$ cat src/rtl/ctrl_pkg.sv
// ctrl_pkg
// Shared definitions for the multicycle RV64 control unit: FSM state
// encoding, major opcodes, branch funct3 codes, ALU operation codes and
// datapath mux-select encodings, plus the funct3/funct7 -> ALU op decoder.
package ctrl_pkg;

    typedef enum logic [3:0] {
        S_RESET,
        S_FETCH_WAIT,
        S_FETCH,
        S_DECODE,
        S_EXEC_R,
        S_EXEC_I,
        S_WB_ALU,
        S_ADDR,
        S_MEM_RD_WAIT,
        S_MEM_WB,
        S_MEM_WR,
        S_BRANCH,
        S_LUI,
        S_JAL,
        S_JALR,
        S_TRAP
    } state_t;

    // Major opcodes (instruction bits [6:0])
    localparam logic [6:0] OP_R      = 7'b0110011;
    localparam logic [6:0] OP_I_ALU  = 7'b0010011;
    localparam logic [6:0] OP_LOAD   = 7'b0000011;
    localparam logic [6:0] OP_STORE  = 7'b0100011;
    localparam logic [6:0] OP_BRANCH = 7'b1100011;
    localparam logic [6:0] OP_LUI    = 7'b0110111;
    localparam logic [6:0] OP_JAL    = 7'b1101111;
    localparam logic [6:0] OP_JALR   = 7'b1100111;

    // Branch funct3 codes
    localparam logic [2:0] F3_BEQ = 3'b000;
    localparam logic [2:0] F3_BNE = 3'b001;
    localparam logic [2:0] F3_BLT = 3'b100;
    localparam logic [2:0] F3_BGE = 3'b101;

    // ALU operation codes (0 = idle)
    localparam logic [2:0] ALU_NONE = 3'd0;
    localparam logic [2:0] ALU_ADD  = 3'd1;
    localparam logic [2:0] ALU_SUB  = 3'd2;
    localparam logic [2:0] ALU_AND  = 3'd3;
    localparam logic [2:0] ALU_OR   = 3'd4;
    localparam logic [2:0] ALU_XOR  = 3'd5;
    localparam logic [2:0] ALU_SLT  = 3'd6;

    // ALU input A select
    localparam logic [1:0] MUX_A_PC     = 2'b00;
    localparam logic [1:0] MUX_A_REG    = 2'b01;
    localparam logic [1:0] MUX_A_PC_OLD = 2'b10;

    // ALU input B select
    localparam logic [1:0] MUX_B_REG    = 2'b00;
    localparam logic [1:0] MUX_B_FOUR   = 2'b01;
    localparam logic [1:0] MUX_B_IMM    = 2'b10;
    localparam logic [1:0] MUX_B_IMM_SH = 2'b11;

    // Register-file write data select
    localparam logic [1:0] DATA_ALU = 2'b00;
    localparam logic [1:0] DATA_MDR = 2'b01;
    localparam logic [1:0] DATA_PC  = 2'b10;
    localparam logic [1:0] DATA_IMM = 2'b11;

    // funct3 (and funct7 bit 5 for register ops) -> ALU op.
    // sub_sel must be 0 for immediate ops, where funct7 is not an opcode field.
    // Unsupported funct3 values fall back to add.
    function automatic logic [2:0] alu_op_decode(input logic [2:0] funct3,
                                                 input logic       sub_sel);
        logic [2:0] op;
        case (funct3)
            3'b000:  op = sub_sel ? ALU_SUB : ALU_ADD;
            3'b010:  op = ALU_SLT;
            3'b100:  op = ALU_XOR;
            3'b110:  op = ALU_OR;
            3'b111:  op = ALU_AND;
            default: op = ALU_ADD;
        endcase
        return op;
    endfunction

endpackage

$ cat src/rtl/wait_counter.sv
// wait_counter
// 4-bit down counter used to hold the FSM in a memory wait state.
// Loading sets it to WAIT_CYCLES-1 (0 when WAIT_CYCLES is 0), so a wait
// state lasts WAIT_CYCLES cycles (at least one). Decrement saturates at 0.
// Ports:
//   clk   in  clock, rising edge
//   srst  in  synchronous reset, active-high (clears the count)
//   load  in  load WAIT_CYCLES-1 (takes priority over dec)
//   dec   in  decrement by one, never below 0
//   done  out count is 0 (last cycle of the wait)
module wait_counter #(
    parameter int WAIT_CYCLES = 1
) (
    input  logic clk,
    input  logic srst,
    input  logic load,
    input  logic dec,
    output logic done
);

    localparam logic [3:0] LOAD_VAL = (WAIT_CYCLES == 0) ? 4'd0 : 4'(WAIT_CYCLES - 1);

    logic [3:0] count_q;
    logic [3:0] count_d;

    always_comb begin
        count_d = count_q;
        if (load) begin
            count_d = LOAD_VAL;
        end else if (dec && (count_q != 4'd0)) begin
            count_d = count_q - 4'd1;
        end
    end

    always_ff @(posedge clk) begin
        if (srst) begin
            count_q <= 4'd0;
        end else begin
            count_q <= count_d;
        end
    end

    assign done = (count_q == 4'd0);

endmodule

$ cat src/rtl/multicycle_ctrl_unit.sv
// multicycle_ctrl_unit
// Multicycle RV64 control FSM: fetch/decode/execute/memory/writeback for
// R-type, I-type ALU, ld, sd, beq/bne/blt/bge, lui, jal and jalr, with
// WAIT_CYCLES memory wait states before fetch and load data.
// Optional feature macro: CTRL_TRAP_EN -- illegal opcodes enter a sticky
// TRAP state and a TRAP output is added; otherwise they act as a NOP.
// Ports:
//   CLK, RST (sync, active-high)        clock / reset
//   INSTRUCAO[31:0]                     instruction register contents
//   ZERO_ALU, MENOR_ALU                 ALU flags (result==0, signed A<B)
//   WR_BANCO_REG, SELECT_MUX_DATA[1:0]  register-file write enable / data source
//   wrDataMemReg, WR_ALU_OUT            MDR / ALUOut load enables
//   wrDataMem                           data-memory write enable
//   reset_wire                          datapath reset pulse
//   operacao[ALU_OP_W-1:0]              ALU operation
//   WRITE_PC, PC_SRC                    PC load enable / source
//   LOAD_IR, WR_MEM_INSTR               IR load enable / instr-mem write (0)
//   SELETOR_MUX_A/B[1:0]                ALU operand selects
//   TRAP (only with CTRL_TRAP_EN)       high while trapped
module multicycle_ctrl_unit
    import ctrl_pkg::*;
#(
    parameter int ALU_OP_W    = 3,
    parameter int WAIT_CYCLES = 1
) (
    input  logic                CLK,
    input  logic                RST,
    input  logic [31:0]         INSTRUCAO,
    input  logic                ZERO_ALU,
    input  logic                MENOR_ALU,
    output logic                WR_BANCO_REG,
    output logic [1:0]          SELECT_MUX_DATA,
    output logic                wrDataMemReg,
    output logic                WR_ALU_OUT,
    output logic                wrDataMem,
    output logic                reset_wire,
    output logic [ALU_OP_W-1:0] operacao,
    output logic                WRITE_PC,
    output logic                PC_SRC,
    output logic                LOAD_IR,
    output logic                WR_MEM_INSTR,
    output logic [1:0]          SELETOR_MUX_A,
    output logic [1:0]          SELETOR_MUX_B
`ifdef CTRL_TRAP_EN
    ,
    output logic                TRAP
`endif
);

    // With no wait states FETCH_WAIT is bypassed entirely.
    localparam state_t FETCH_ENTRY = (WAIT_CYCLES == 0) ? S_FETCH : S_FETCH_WAIT;

    state_t     state_q;
    state_t     state_d;
    logic [2:0] alu_op;
    logic       wait_load;
    logic       wait_dec;
    logic       wait_done;

    logic [6:0] opcode;
    logic [2:0] funct3;
    assign opcode = INSTRUCAO[6:0];
    assign funct3 = INSTRUCAO[14:12];

    // Register indices and most immediate bits belong to the datapath.
    logic unused_instr_bits;
    assign unused_instr_bits = ^{INSTRUCAO[31], INSTRUCAO[29:15], INSTRUCAO[11:7]};

    // Reload the counter whenever a wait state is entered from elsewhere.
    assign wait_load = ((state_d == S_FETCH_WAIT) || (state_d == S_MEM_RD_WAIT))
                       && (state_d != state_q);
    assign wait_dec  = (state_q == S_FETCH_WAIT) || (state_q == S_MEM_RD_WAIT);

    wait_counter #(
        .WAIT_CYCLES(WAIT_CYCLES)
    ) u_wait_counter (
        .clk  (CLK),
        .srst (RST),
        .load (wait_load),
        .dec  (wait_dec),
        .done (wait_done)
    );

    always_ff @(posedge CLK) begin
        if (RST) begin
            state_q <= S_RESET;
        end else begin
            state_q <= state_d;
        end
    end

    always_comb begin
        state_d         = state_q;
        WR_BANCO_REG    = 1'b0;
        SELECT_MUX_DATA = DATA_ALU;
        wrDataMemReg    = 1'b0;
        WR_ALU_OUT      = 1'b0;
        wrDataMem       = 1'b0;
        reset_wire      = 1'b0;
        alu_op          = ALU_NONE;
        WRITE_PC        = 1'b0;
        PC_SRC          = 1'b0;
        LOAD_IR         = 1'b0;
        WR_MEM_INSTR    = 1'b0;
        SELETOR_MUX_A   = MUX_A_PC;
        SELETOR_MUX_B   = MUX_B_REG;

        case (state_q)
            S_RESET: begin
                reset_wire = 1'b1;
                state_d    = FETCH_ENTRY;
            end
            S_FETCH_WAIT: begin
                if (wait_done) state_d = S_FETCH;
            end
            S_FETCH: begin
                LOAD_IR       = 1'b1;
                SELETOR_MUX_A = MUX_A_PC;
                SELETOR_MUX_B = MUX_B_FOUR;
                alu_op        = ALU_ADD;
                WRITE_PC      = 1'b1;
                state_d       = S_DECODE;
            end
            S_DECODE: begin
                // Precompute PC_OLD + (imm<<1) into ALUOut for branch/jal.
                SELETOR_MUX_A = MUX_A_PC_OLD;
                SELETOR_MUX_B = MUX_B_IMM_SH;
                alu_op        = ALU_ADD;
                WR_ALU_OUT    = 1'b1;
                case (opcode)
                    OP_R:               state_d = S_EXEC_R;
                    OP_I_ALU:           state_d = S_EXEC_I;
                    OP_LOAD, OP_STORE:  state_d = S_ADDR;
                    OP_BRANCH:          state_d = S_BRANCH;
                    OP_LUI:             state_d = S_LUI;
                    OP_JAL:             state_d = S_JAL;
                    OP_JALR:            state_d = S_JALR;
`ifdef CTRL_TRAP_EN
                    default:            state_d = S_TRAP;
`else
                    default:            state_d = FETCH_ENTRY;
`endif
                endcase
            end
            S_EXEC_R: begin
                SELETOR_MUX_A = MUX_A_REG;
                SELETOR_MUX_B = MUX_B_REG;
                alu_op        = alu_op_decode(funct3, INSTRUCAO[30]);
                WR_ALU_OUT    = 1'b1;
                state_d       = S_WB_ALU;
            end
            S_EXEC_I: begin
                SELETOR_MUX_A = MUX_A_REG;
                SELETOR_MUX_B = MUX_B_IMM;
                alu_op        = alu_op_decode(funct3, 1'b0);
                WR_ALU_OUT    = 1'b1;
                state_d       = S_WB_ALU;
            end
            S_WB_ALU: begin
                WR_BANCO_REG    = 1'b1;
                SELECT_MUX_DATA = DATA_ALU;
                state_d         = FETCH_ENTRY;
            end
            S_ADDR: begin
                SELETOR_MUX_A = MUX_A_REG;
                SELETOR_MUX_B = MUX_B_IMM;
                alu_op        = ALU_ADD;
                WR_ALU_OUT    = 1'b1;
                state_d       = (opcode == OP_STORE) ? S_MEM_WR : S_MEM_RD_WAIT;
            end
            S_MEM_RD_WAIT: begin
                // Load data is valid on the final wait cycle only.
                if (wait_done) begin
                    wrDataMemReg = 1'b1;
                    state_d      = S_MEM_WB;
                end
            end
            S_MEM_WB: begin
                WR_BANCO_REG    = 1'b1;
                SELECT_MUX_DATA = DATA_MDR;
                state_d         = FETCH_ENTRY;
            end
            S_MEM_WR: begin
                wrDataMem = 1'b1;
                state_d   = FETCH_ENTRY;
            end
            S_BRANCH: begin
                SELETOR_MUX_A = MUX_A_REG;
                SELETOR_MUX_B = MUX_B_REG;
                alu_op        = ALU_SUB;
                case (funct3)
                    F3_BEQ:  WRITE_PC = ZERO_ALU;
                    F3_BNE:  WRITE_PC = ~ZERO_ALU;
                    F3_BLT:  WRITE_PC = MENOR_ALU;
                    F3_BGE:  WRITE_PC = ~MENOR_ALU;
                    default: WRITE_PC = 1'b0;
                endcase
                PC_SRC  = WRITE_PC;
                state_d = FETCH_ENTRY;
            end
            S_LUI: begin
                WR_BANCO_REG    = 1'b1;
                SELECT_MUX_DATA = DATA_IMM;
                state_d         = FETCH_ENTRY;
            end
            S_JAL: begin
                WR_BANCO_REG    = 1'b1;
                SELECT_MUX_DATA = DATA_PC;
                WRITE_PC        = 1'b1;
                PC_SRC          = 1'b1;
                state_d         = FETCH_ENTRY;
            end
            S_JALR: begin
                WR_BANCO_REG    = 1'b1;
                SELECT_MUX_DATA = DATA_PC;
                SELETOR_MUX_A   = MUX_A_REG;
                SELETOR_MUX_B   = MUX_B_IMM;
                alu_op          = ALU_ADD;
                WRITE_PC        = 1'b1;
                PC_SRC          = 1'b0;
                state_d         = FETCH_ENTRY;
            end
            S_TRAP: begin
                state_d = S_TRAP;
            end
            default: begin
                state_d = S_RESET;
            end
        endcase
    end

    assign operacao = ALU_OP_W'(alu_op);

`ifdef CTRL_TRAP_EN
    assign TRAP = (state_q == S_TRAP);
`endif

endmodule

$ cat config.mk
export PLATFORM = asap7
export DESIGN_NAME = multicycle_ctrl_unit
export DESIGN_NICKNAME = d
export VERILOG_FILES = /design/src/rtl/ctrl_pkg.sv /design/src/rtl/wait_counter.sv /design/src/rtl/multicycle_ctrl_unit.sv
export SDC_FILE = /design/constraint.sdc
export NUM_CORES = 1
export LEC_CHECK = 0
export BUFFER_PORTS_ARGS = -buffer_cell BUFx2_ASAP7_75t_R
export CORE_ASPECT_RATIO = 0.6
export CORE_UTILIZATION = 30
export CORNER = WC
export CTS_CLUSTER_SIZE = 20
export DETAILED_ROUTE_END_ITERATION = 16
export PLACE_DENSITY = 0.66
export SLEW_MARGIN = 20
export SYNTH_ARGS = -nofsm -noshare
export SYNTH_HDL_FRONTEND = slang
export SYNTH_HIERARCHICAL = 1
export SYNTH_MINIMUM_KEEP_SIZE = 0
export SYNTH_SLANG_ARGS = --single-unit
$ cat constraint.sdc
# times in ps, capacitances in fF
create_clock -name CLK -period 877 [get_ports CLK]
set_input_delay 175.4 -clock CLK [delete_from_list [all_inputs] [get_ports CLK]]
set_output_delay 175.4 -clock CLK [all_outputs]
set_load 2 [all_outputs]
==> flow_summary.json, run 1 <==
{
  "p_leak_uw": 0.218,
  "hold_violations": 0,
  "htreeDepth": 1,
  "worstReg2RegStart": "state_q[0]",
  "route.m3.wl_um": 115,
  "netlist_instances": 138,
  "cp-end-kind": "output port",
  "reg2reg_slack_ps": 304,
  "cts_buffer_depth": 2,
  "hold_buffers": 0,
  "relSlewSlack": 0.330,
  "status": "finished clean",
  "cts_root_buffer": "BUFx2",
  "grt_max_degree": 17,
  "cts_tree": "built",
  "start_util": 0.313,
  "die_h_um": 7.33,
  "fmax_mhz": 1570,
  "die_w_um": 10.9,
  "final.setup_skew_ps": 2.72,
  "fin_setup_tns_ps": 0,
  "core_area_sq_um": 45.4,
  "rows": 19,
  "drt_iter0_drc": 27,
  "cts_made_buffers": 3,
  "finalWeightedCongestion": 0.534,
  "p_per_area_nw_per_um2": 1570,
  "worstHoldStart": "u_wait_counter/count_q[3]",
  "antenna_cells": 0,
  "cap_violations": 0,
  "first_pass_iters": 3,
  "place_area_sq_um": 16.5,
  "fin_cells": 197,
  "syn-cell-area_sq_um": 14.2,
  "grt_remaining_overflow": 0,
  "postCtsSetupBuffers": 0,
  "finalSetupViolCount": 0,
  "wl_um": 311,
  "critPathKind": "flip-flop to output port",
  "post-route-util": 0.367,
  "finalMaxSlewViolations": 0,
  "hold_class": "flip-flop to flip-flop",
  "synth_cell_types": 30,
  "io_buffers": 31,
  "dp_cells": 194,
  "final_net_count": 197,
  "finalCriticalPeriod_ps": 638,
  "post-place-ws_ps": 264,
  "cp-start-kind": "flip-flop",
  "seq_area_frac_synth": 0.164,
  "syn2layout_area_growth_pct": 17.4,
  "cts_resized": 0,
  "rsz0062_at_grt": "no",
  "design_area_sq_um": 16.7,
  "wire_per_inst_um": 1.58,
  "wl_m4_um": 36,
  "die_area_sq_um": 79.8,
  "synth_seq_cells": 8,
  "ir_worst_vdd_uv": 354,
  "fillCellCount": 244,
  "cts.clk_slew.worst_paths_ps": 23,
  "ys_warn_count": 33,
  "grt_pass1_wl_um": 488,
  "clock_latency_ps": 55,
  "highest_layer": "M5",
  "cp.arrival_ps": 463,
  "m2Wirelength_um": 145,
  "via_count": 1264,
  "crit_fanout": 15,
  "worstRegToRegCells": 9,
  "holdPathStages": 2,
  "ant_nets": 0,
  "grt_pass1_vias": 1122,
  "drcViolationCount": 0,
  "worst_slack_ps": 239,
  "grt.total_usage": 0.0478,
  "worstReg2RegEnd": "u_wait_counter/count_q[0]",
  "pin_count": 54,
  "synth_nets": 174,
  "vias_per_cell": 6.42,
  "hpwlAfterDp_um": 250,
  "layout-drive-gt1-share": 0.396,
  "required_ps": 702,
  "syn_avg_cell_area_sq_um": 0.103,
  "finalCritPeriodShare": 0.727,
  "tightest_slew_ps": 214,
  "hold-path-endpoint": "u_wait_counter/count_q[3]",
  "cts_sinks": 8
}
## metal layers
metal | up-vias | GRT usage
M1 | 523 | -
M2 | 629 | 0.129
M3 | 92 | 0.0685
M4 | 20 | 0.0183
M5 | 0 | 0.0187
M6 | 0 | 0
M7 | - | 0
## synthesized netlist by cell type, drive strengths merged
library cell | n | share of area
AND2 | 12 | 0.078
AND3 | 16 | 0.098
AND4 | 5 | 0.037
AND5 | 2 | 0.016
AO21 | 13 | 0.080
AO22 | 5 | 0.046
AO32 | 3 | 0.025
AOI21 | 2 | 0.016
AOI22 | 1 | 0.010
BUF | 13 | 0.078
DFFHQN | 8 | 0.16
INV | 18 | 0.059
NAND2 | 5 | 0.031
NOR2 | 9 | 0.055
OA21 | 3 | 0.022
OA211 | 7 | 0.057
OAI21 | 4 | 0.033
OAI22 | 1 | 0.010
OR2 | 1 | 0.0062
OR3 | 4 | 0.025
OR4 | 1 | 0.0072
OR5 | 1 | 0.0082
TIELO | 1 | 0.0031
XNOR2 | 3 | 0.034
## kinds of logic after synthesis
family	share of synthesized area
flops	0.164
compound gates	0.299
buf+inv	0.137
other cells	0.00308
xor+xnor	0.0338
simple gates	0.362
## critical path, cell delays in order (launching register included)
cell and delay (ps):
DFFHQNx1 148, INVx1 80, AND2x2 58, AO32x1 51, AO21x1 35, BUFx2 33
## how the worst max path moves through the flow
stage / from / endpoint
final: state_q[2] / WRITE_PC
after global routing: state_q[2] / WRITE_PC
after CTS: state_q[2] / WRITE_PC
after detailed placement: INSTRUCAO[1] / u_wait_counter/count_q[0]
after global placement: INSTRUCAO[14] / WRITE_PC
after floorplan: INSTRUCAO[14] / WRITE_PC
## cell type report
class | count | area [sq um] | area share
Clock buffer | 3 | 0.219 | 0.0131
Inverter | 18 | 0.846 | 0.0507
Multi-Input combinational cell | 98 | 9.89 | 0.592
Sequential cell | 8 | 2.33 | 0.140
Tap cell | 38 | 1.11 | 0.0664
Tie cell | 1 | 0.0437 | 0.00262
Timing Repair Buffer | 31 | 2.26 | 0.135
## report_power, final
part	switching, uW	internal (uW)
Combinational	5.29	5.35
Clock	2.80	2.72
Sequential	0.971	8.83
## sequential cells by signal (all words and copies together) (netlist names)
signal and cells:
state_q 4, u_wait_counter/count_q 4
## layout by cell type, fill, tap and decap left out, types with 4 or more instances in the layout
cell       n
AND2x2    11
NAND2x1    5
AND3x1    16
BUFx2     34
AND4x1     4
AO21x1    13
OAI21x1    4
OR3x1      4
INVx1     16
OA211x2    7
NOR2x1     9
AO22x1     5
DFFHQNx1   8
## per-stage QoR
step	total power [uW]	hold slack [ps]
floorplan	18.6	92.5
global placement	20.9	98.2
detailed placement	21.0	98.2
CTS	26.2	98.6
global route	27.0	103
finish	26.2	98.3
Power figures use the tool's default switching activity.
==> run 2: changes to the inputs <==
--- a/config.mk
+++ b/config.mk
@@ -11,7 +11,7 @@
 export CORNER = WC
 export CTS_CLUSTER_SIZE = 20
 export DETAILED_ROUTE_END_ITERATION = 16
-export PLACE_DENSITY = 0.66
+export PLACE_DENSITY = 0.68
 export SLEW_MARGIN = 20
 export SYNTH_ARGS = -nofsm -noshare
 export SYNTH_HDL_FRONTEND = slang
==> constraint.sdc (replaced) <==
# times in ps, capacitances in fF
create_clock -name CLK -period 560 [get_ports CLK]
set_input_delay 112 -clock CLK [delete_from_list [all_inputs] [get_ports CLK]]
set_output_delay 112 -clock CLK [all_outputs]
set_load 2 [all_outputs]
==> run 2 against run 1 <==
Register-to-register slack got worse by 250 ps. Critical path depth is 1 higher. Utilization up 1.8 points. Routed wire length is 6.4% higher. Flip-flop and latch count unchanged. Non-clock buffer count up 10. Cell area is 4.8% higher. Sequential power increased by 48%. Combinational power rose by 69%. Highest routed layer unchanged.
==> flow_summary.json, run 2 (synthesis results as in run 1) <==
{
  "status": "finished clean",
  "fin_cells": 207,
  "io_buffers": 31,
  "wire_per_inst_um": 1.60,
  "grt_pass1_wl_um": 528,
  "hold_violations": 0,
  "tightest_slew_ps": 108,
  "layout-drive-gt1-share": 0.432,
  "worstReg2RegStart": "state_q[1]",
  "p_per_area_nw_per_um2": 2360,
  "final_net_count": 207,
  "dp_cells": 203,
  "p_leak_uw": 0.237,
  "via_count": 1347,
  "cts_sinks": 8,
  "relSlewSlack": 0.662,
  "worstRegToRegCells": 10,
  "critPathKind": "flip-flop to output port",
  "crit_chain": "BUFx2 -> NOR2x1 -> AND3x1 -> AO32x1 -> AO21x1 -> BUFx2",
  "grt_pass1_vias": 1212,
  "finalMaxSlewViolations": 0,
  "cp_slowest_cell": "DFFHQNx1",
  "cts.clk_slew.worst_paths_ps": 23,
  "reg2reg_slack_ps": 54,
  "hold_buffers": 0,
  "cts_made_buffers": 3,
  "cp_top_family": "flip-flops",
  "syn2layout_area_growth_pct": 23.1,
  "hold_class": "input port to flip-flop",
  "rsz0062_at_grt": "no",
  "cp-end-kind": "output port",
  "drt_iter0_drc": 31,
  "worstHoldStart": "RST",
  "die_h_um": 7.33,
  "cp-start-kind": "flip-flop",
  "pin_count": 54,
  "reg_top3": "state_q x4, u_wait_counter/count_q x4",
  "first_pass_iters": 2,
  "finalWeightedCongestion": 0.524,
  "vias_per_cell": 6.51,
  "htreeDepth": 1,
  "worstPathBufferInverterCount": 2,
  "ir_worst_vdd_uv": 619,
  "ant_nets": 0,
  "hold-path-endpoint": "state_q[2]",
  "final_common_cell": "BUFx2",
  "grt_remaining_overflow": 0,
  "cts_root_buffer": "BUFx2",
  "fmax_mhz": 1900,
  "finalSetupViolCount": 0,
  "final.setup_skew_ps": 3.17,
  "wl_um": 331,
  "required_ps": 448,
  "cp.arrival_ps": 415,
  "holdPathStages": 2,
  "mostFrequentLayoutCells": "BUFx2, INVx1, AND3x1",
  "cp_slowest_stage_delay_ps": 120,
  "die_area_sq_um": 79.8,
  "cts_buffer_depth": 2,
  "post-route-util": 0.385,
  "fillCellCount": 253,
  "finalCritPeriodShare": 0.942,
  "cp_common_cell": "BUFx2",
  "grt.total_usage": 0.0513,
  "fin_setup_tns_ps": 0,
  "antenna_cells": 0,
  "cts_tree": "built",
  "die_w_um": 10.9,
  "rows": 19,
  "core_area_sq_um": 45.4,
  "grt_max_degree": 15,
  "start_util": 0.313,
  "clock_latency_ps": 55,
  "worstReg2RegEnd": "u_wait_counter/count_q[0]",
  "hpwlAfterDp_um": 268,
  "crit_fanout": 8,
  "drcViolationCount": 0,
  "cap_violations": 0,
  "finalCriticalPeriod_ps": 527
}
-- run 2: changes by cell type in the layout (fill, tap and decap cells not counted), sizes merged --
cell | previous run | this run
BUF | 34 | 44
-- run 2: per-stage QoR --
stage,setup slack (ps),power [uW],area (sq um),hold slack [ps]
2_1_floorplan,44.4,29.0,14.2,92.5
3_3_place_gp,27.2,33.1,17.2,97.5
3_5_place_dp,24.9,33.2,17.2,98.2
4_1_cts,8.17,41.4,17.4,84.3
5_1_grt,14.3,43.0,17.5,85.2
6_report,32.7,41.3,17.5,84.7
-- run 2: layout make-up --
class	count	area, sq um	area share
multi-input cells	98	9.89	0.565
flip-flops and latches	8	2.33	0.133
clock buffers	3	0.219	0.0125
inverters	18	0.846	0.0483
well taps	38	1.11	0.0633
tie cells	1	0.0437	0.00250
repair buffers	41	3.06	0.175
-- run 2: timing repair --
| action | 4_1_cts | 5_1_grt |
|---|---|---|
| setup buffers | 0 | 1 |
| resized for setup | 0 | 0 |
| setup endpoints to repair | 0 | 1 |
-- run 2: worst max-delay path by stage --
stage	from	endpoint	slack, ps	cells past startpoint
2_1_floorplan	state_q[0]	u_wait_counter/count_q[0]	44	10
4_1_cts	state_q[2]	operacao[0]	8	7
6_report	state_q[3]	WRITE_PC	33	6
3_5_place_dp	INSTRUCAO[0]	u_wait_counter/count_q[0]	25	10
3_3_place_gp	INSTRUCAO[1]	u_wait_counter/count_q[0]	27	10
5_1_grt	state_q[3]	WRITE_PC	14	6
-- run 2: power breakdown --
part / internal, uW / switching [uW]
Sequential: 13.8 / 0.635
Combinational: 8.76 / 9.36
Clock: 4.25 / 4.28
Total: 26.8 / 14.3
-- run 2: routing by layer --
metal	share of wire	routed length, um	vias to the layer above	track usage
M7	0	0	-	0
M6	0	0	0	0
M5	0.039	13	0	0.0119
M4	0.10	34	17	0.0208
M3	0.37	123	84	0.0761
M2	0.48	160	703	0.142
M1	-	-	543	-
==> run 3: changes to the inputs <==
--- a/config.mk
+++ b/config.mk
@@ -11,7 +11,7 @@
 export CORNER = WC
 export CTS_CLUSTER_SIZE = 20
 export DETAILED_ROUTE_END_ITERATION = 16
-export PLACE_DENSITY = 0.68
+export PLACE_DENSITY = 0.66
 export SLEW_MARGIN = 20
 export SYNTH_ARGS = -nofsm -noshare
 export SYNTH_HDL_FRONTEND = slang
==> constraint.sdc (replaced) <==
# times in ps, capacitances in fF
create_clock -name CLK -period 530 [get_ports CLK]
set_input_delay 106 -clock CLK [delete_from_list [all_inputs] [get_ports CLK]]
set_output_delay 106 -clock CLK [all_outputs]
set_load 2 [all_outputs]
==> run 3 against run 2 <==
Global-route usage is 0.19 points lower. Non-clock buffer count rose by 4. Clock power up 7.7%. Routed wire length is 5.1% lower. Setup slack got worse by 12 ps. Total power grew 6.6%.
==> flow_summary.json, run 3 (synthesis results as in run 1) <==
{
  "status": "finished clean",
  "cp_slowest_cell": "DFFHQNx1",
  "post-place-ws_ps": 6.68,
  "cp-end-kind": "output port",
  "cp.arrival_ps": 404,
  "layout-drive-gt1-share": 0.445,
  "grt.total_usage": 0.0494,
  "cts_tree": "built",
  "io_buffers": 31,
  "reg_top3": "state_q x4, u_wait_counter/count_q x4",
  "worst_slack_ps": 20.3,
  "ant_nets": 0,
  "die_area_sq_um": 79.8,
  "drcViolationCount": 0,
  "wl_um": 314,
  "critPathKind": "flip-flop to output port",
  "cts.clk_slew.worst_paths_ps": 23,
  "wire_per_inst_um": 1.49,
  "cap_violations": 0,
  "htreeDepth": 1,
  "crit_chain": "INVx1 -> BUFx2 -> AND2x2 -> XNOR2x2 -> AO22x1 -> BUFx2",
  "via_count": 1336,
  "fmax_mhz": 1960,
  "core_area_sq_um": 45.4,
  "drt_iter0_drc": 36,
  "cts_sinks": 8,
  "antenna_cells": 0,
  "finalMaxSlewViolations": 0,
  "cp_common_cell": "BUFx2",
  "rows": 19,
  "final.setup_skew_ps": 2.91,
  "reg2reg_slack_ps": 40,
  "finalCriticalPeriod_ps": 510,
  "grt_remaining_overflow": 0,
  "tightest_slew_ps": 88.1,
  "holdPathStages": 2,
  "vias_per_cell": 6.33,
  "ir_worst_vdd_uv": 513,
  "mostFrequentLayoutCells": "BUFx2, INVx1, AND3x1",
  "first_pass_iters": 2,
  "cts_buffer_depth": 2,
  "die_w_um": 10.9,
  "die_h_um": 7.33,
  "worstRegToRegCells": 9,
  "hpwlAfterDp_um": 262,
  "final_common_cell": "BUFx2",
  "hold_class": "input port to flip-flop",
  "grt_pass1_wl_um": 518,
  "hold_violations": 0,
  "p_leak_uw": 0.243,
  "clock_latency_ps": 55,
  "worstHoldStart": "RST",
  "required_ps": 424,
  "final_net_count": 211,
  "finalSetupViolCount": 0,
  "grt_max_degree": 15,
  "cp_slowest_stage_delay_ps": 109,
  "p_per_area_nw_per_um2": 2470,
  "cts_root_buffer": "BUFx2",
  "fin_setup_tns_ps": 0,
  "worstPathBufferInverterCount": 3,
  "worstReg2RegEnd": "u_wait_counter/count_q[0]",
  "finalCritPeriodShare": 0.962,
  "crit_fanout": 7,
  "grt_pass1_vias": 1175,
  "cts_made_buffers": 3,
  "rsz0062_at_grt": "no",
  "finalWeightedCongestion": 0.527,
  "start_util": 0.313,
  "hold-path-endpoint": "state_q[2]",
  "worstReg2RegStart": "state_q[2]",
  "pin_count": 54,
  "cp_top_family": "buffers and inverters",
  "syn2layout_area_growth_pct": 25.3,
  "relSlewSlack": 0.725,
  "cp-start-kind": "flip-flop"
}
[run 3: cell count changes in the layout (fill, tap and decap cells not counted)]
cell	change
BUFx2	+2
BUFx3	+2
[run 3: worst max path at each step]
stage	from	to	slack, ps	cells after the start
3_5_place_dp	INSTRUCAO[6]	u_wait_counter/count_q[0]	7	10
2_1_floorplan	state_q[0]	u_wait_counter/count_q[0]	14	10
6_report	state_q[2]	operacao[0]	20	6
3_3_place_gp	INSTRUCAO[6]	u_wait_counter/count_q[0]	9	10
5_1_grt	state_q[2]	operacao[0]	5	6
4_1_cts	state_q[2]	operacao[0]	9	6
[run 3: layer usage]
layer | wire length [um] | up-vias | share of wire | global-route usage
M7 | 0 | - | 0 | 0
M2 | 160 | 685 | 0.51 | 0.135
M5 | 12 | 0 | 0.038 | 0.0159
M3 | 114 | 81 | 0.36 | 0.0715
M6 | 0 | 0 | 0 | 0
M1 | - | 551 | - | -
M4 | 26 | 19 | 0.083 | 0.0193
[run 3: layout make-up]
type	instances	area [sq um]
multi-input cells	98	9.89
tie cells	1	0.0437
fillers	264	27.6
inverters	18	0.846
clock buffers	3	0.219
repair buffers	45	3.38
well taps	38	1.11
flip-flops and latches	8	2.33
[run 3: report_power, final]
part / switching [uW] / leakage [uW] / total, uW / internal (uW)
Clock: 4.69 / 0.00283 / 9.19 / 4.49
Sequential: 0.399 / 0.0208 / 15.0 / 14.6
Combinational: 10.1 / 0.219 / 19.9 / 9.53
Total: 15.2 / 0.243 / 44.1 / 28.6
[run 3: stage by stage]
step                hold WS (ps)  instances  total power (uW)  instance area (sq um)  utilization
floorplan                   92.5        138              30.7                   14.2            -
global placement            98.1        207              35.3                   17.5        0.386
detailed placement          98.9        207              35.4                   17.5        0.386
CTS                         78.5        210              44.3                   17.7        0.391
global route                77.1        211              46.0                   17.8        0.392
finish                      78.5        211              44.1                   17.8        0.392
[run 3: timing repair]
item                                    4_1_cts  5_1_grt
hold buffers                                  0        0
resized for setup                             0        0
endpoints found under the setup margin        0        1
setup buffers                                 0        1
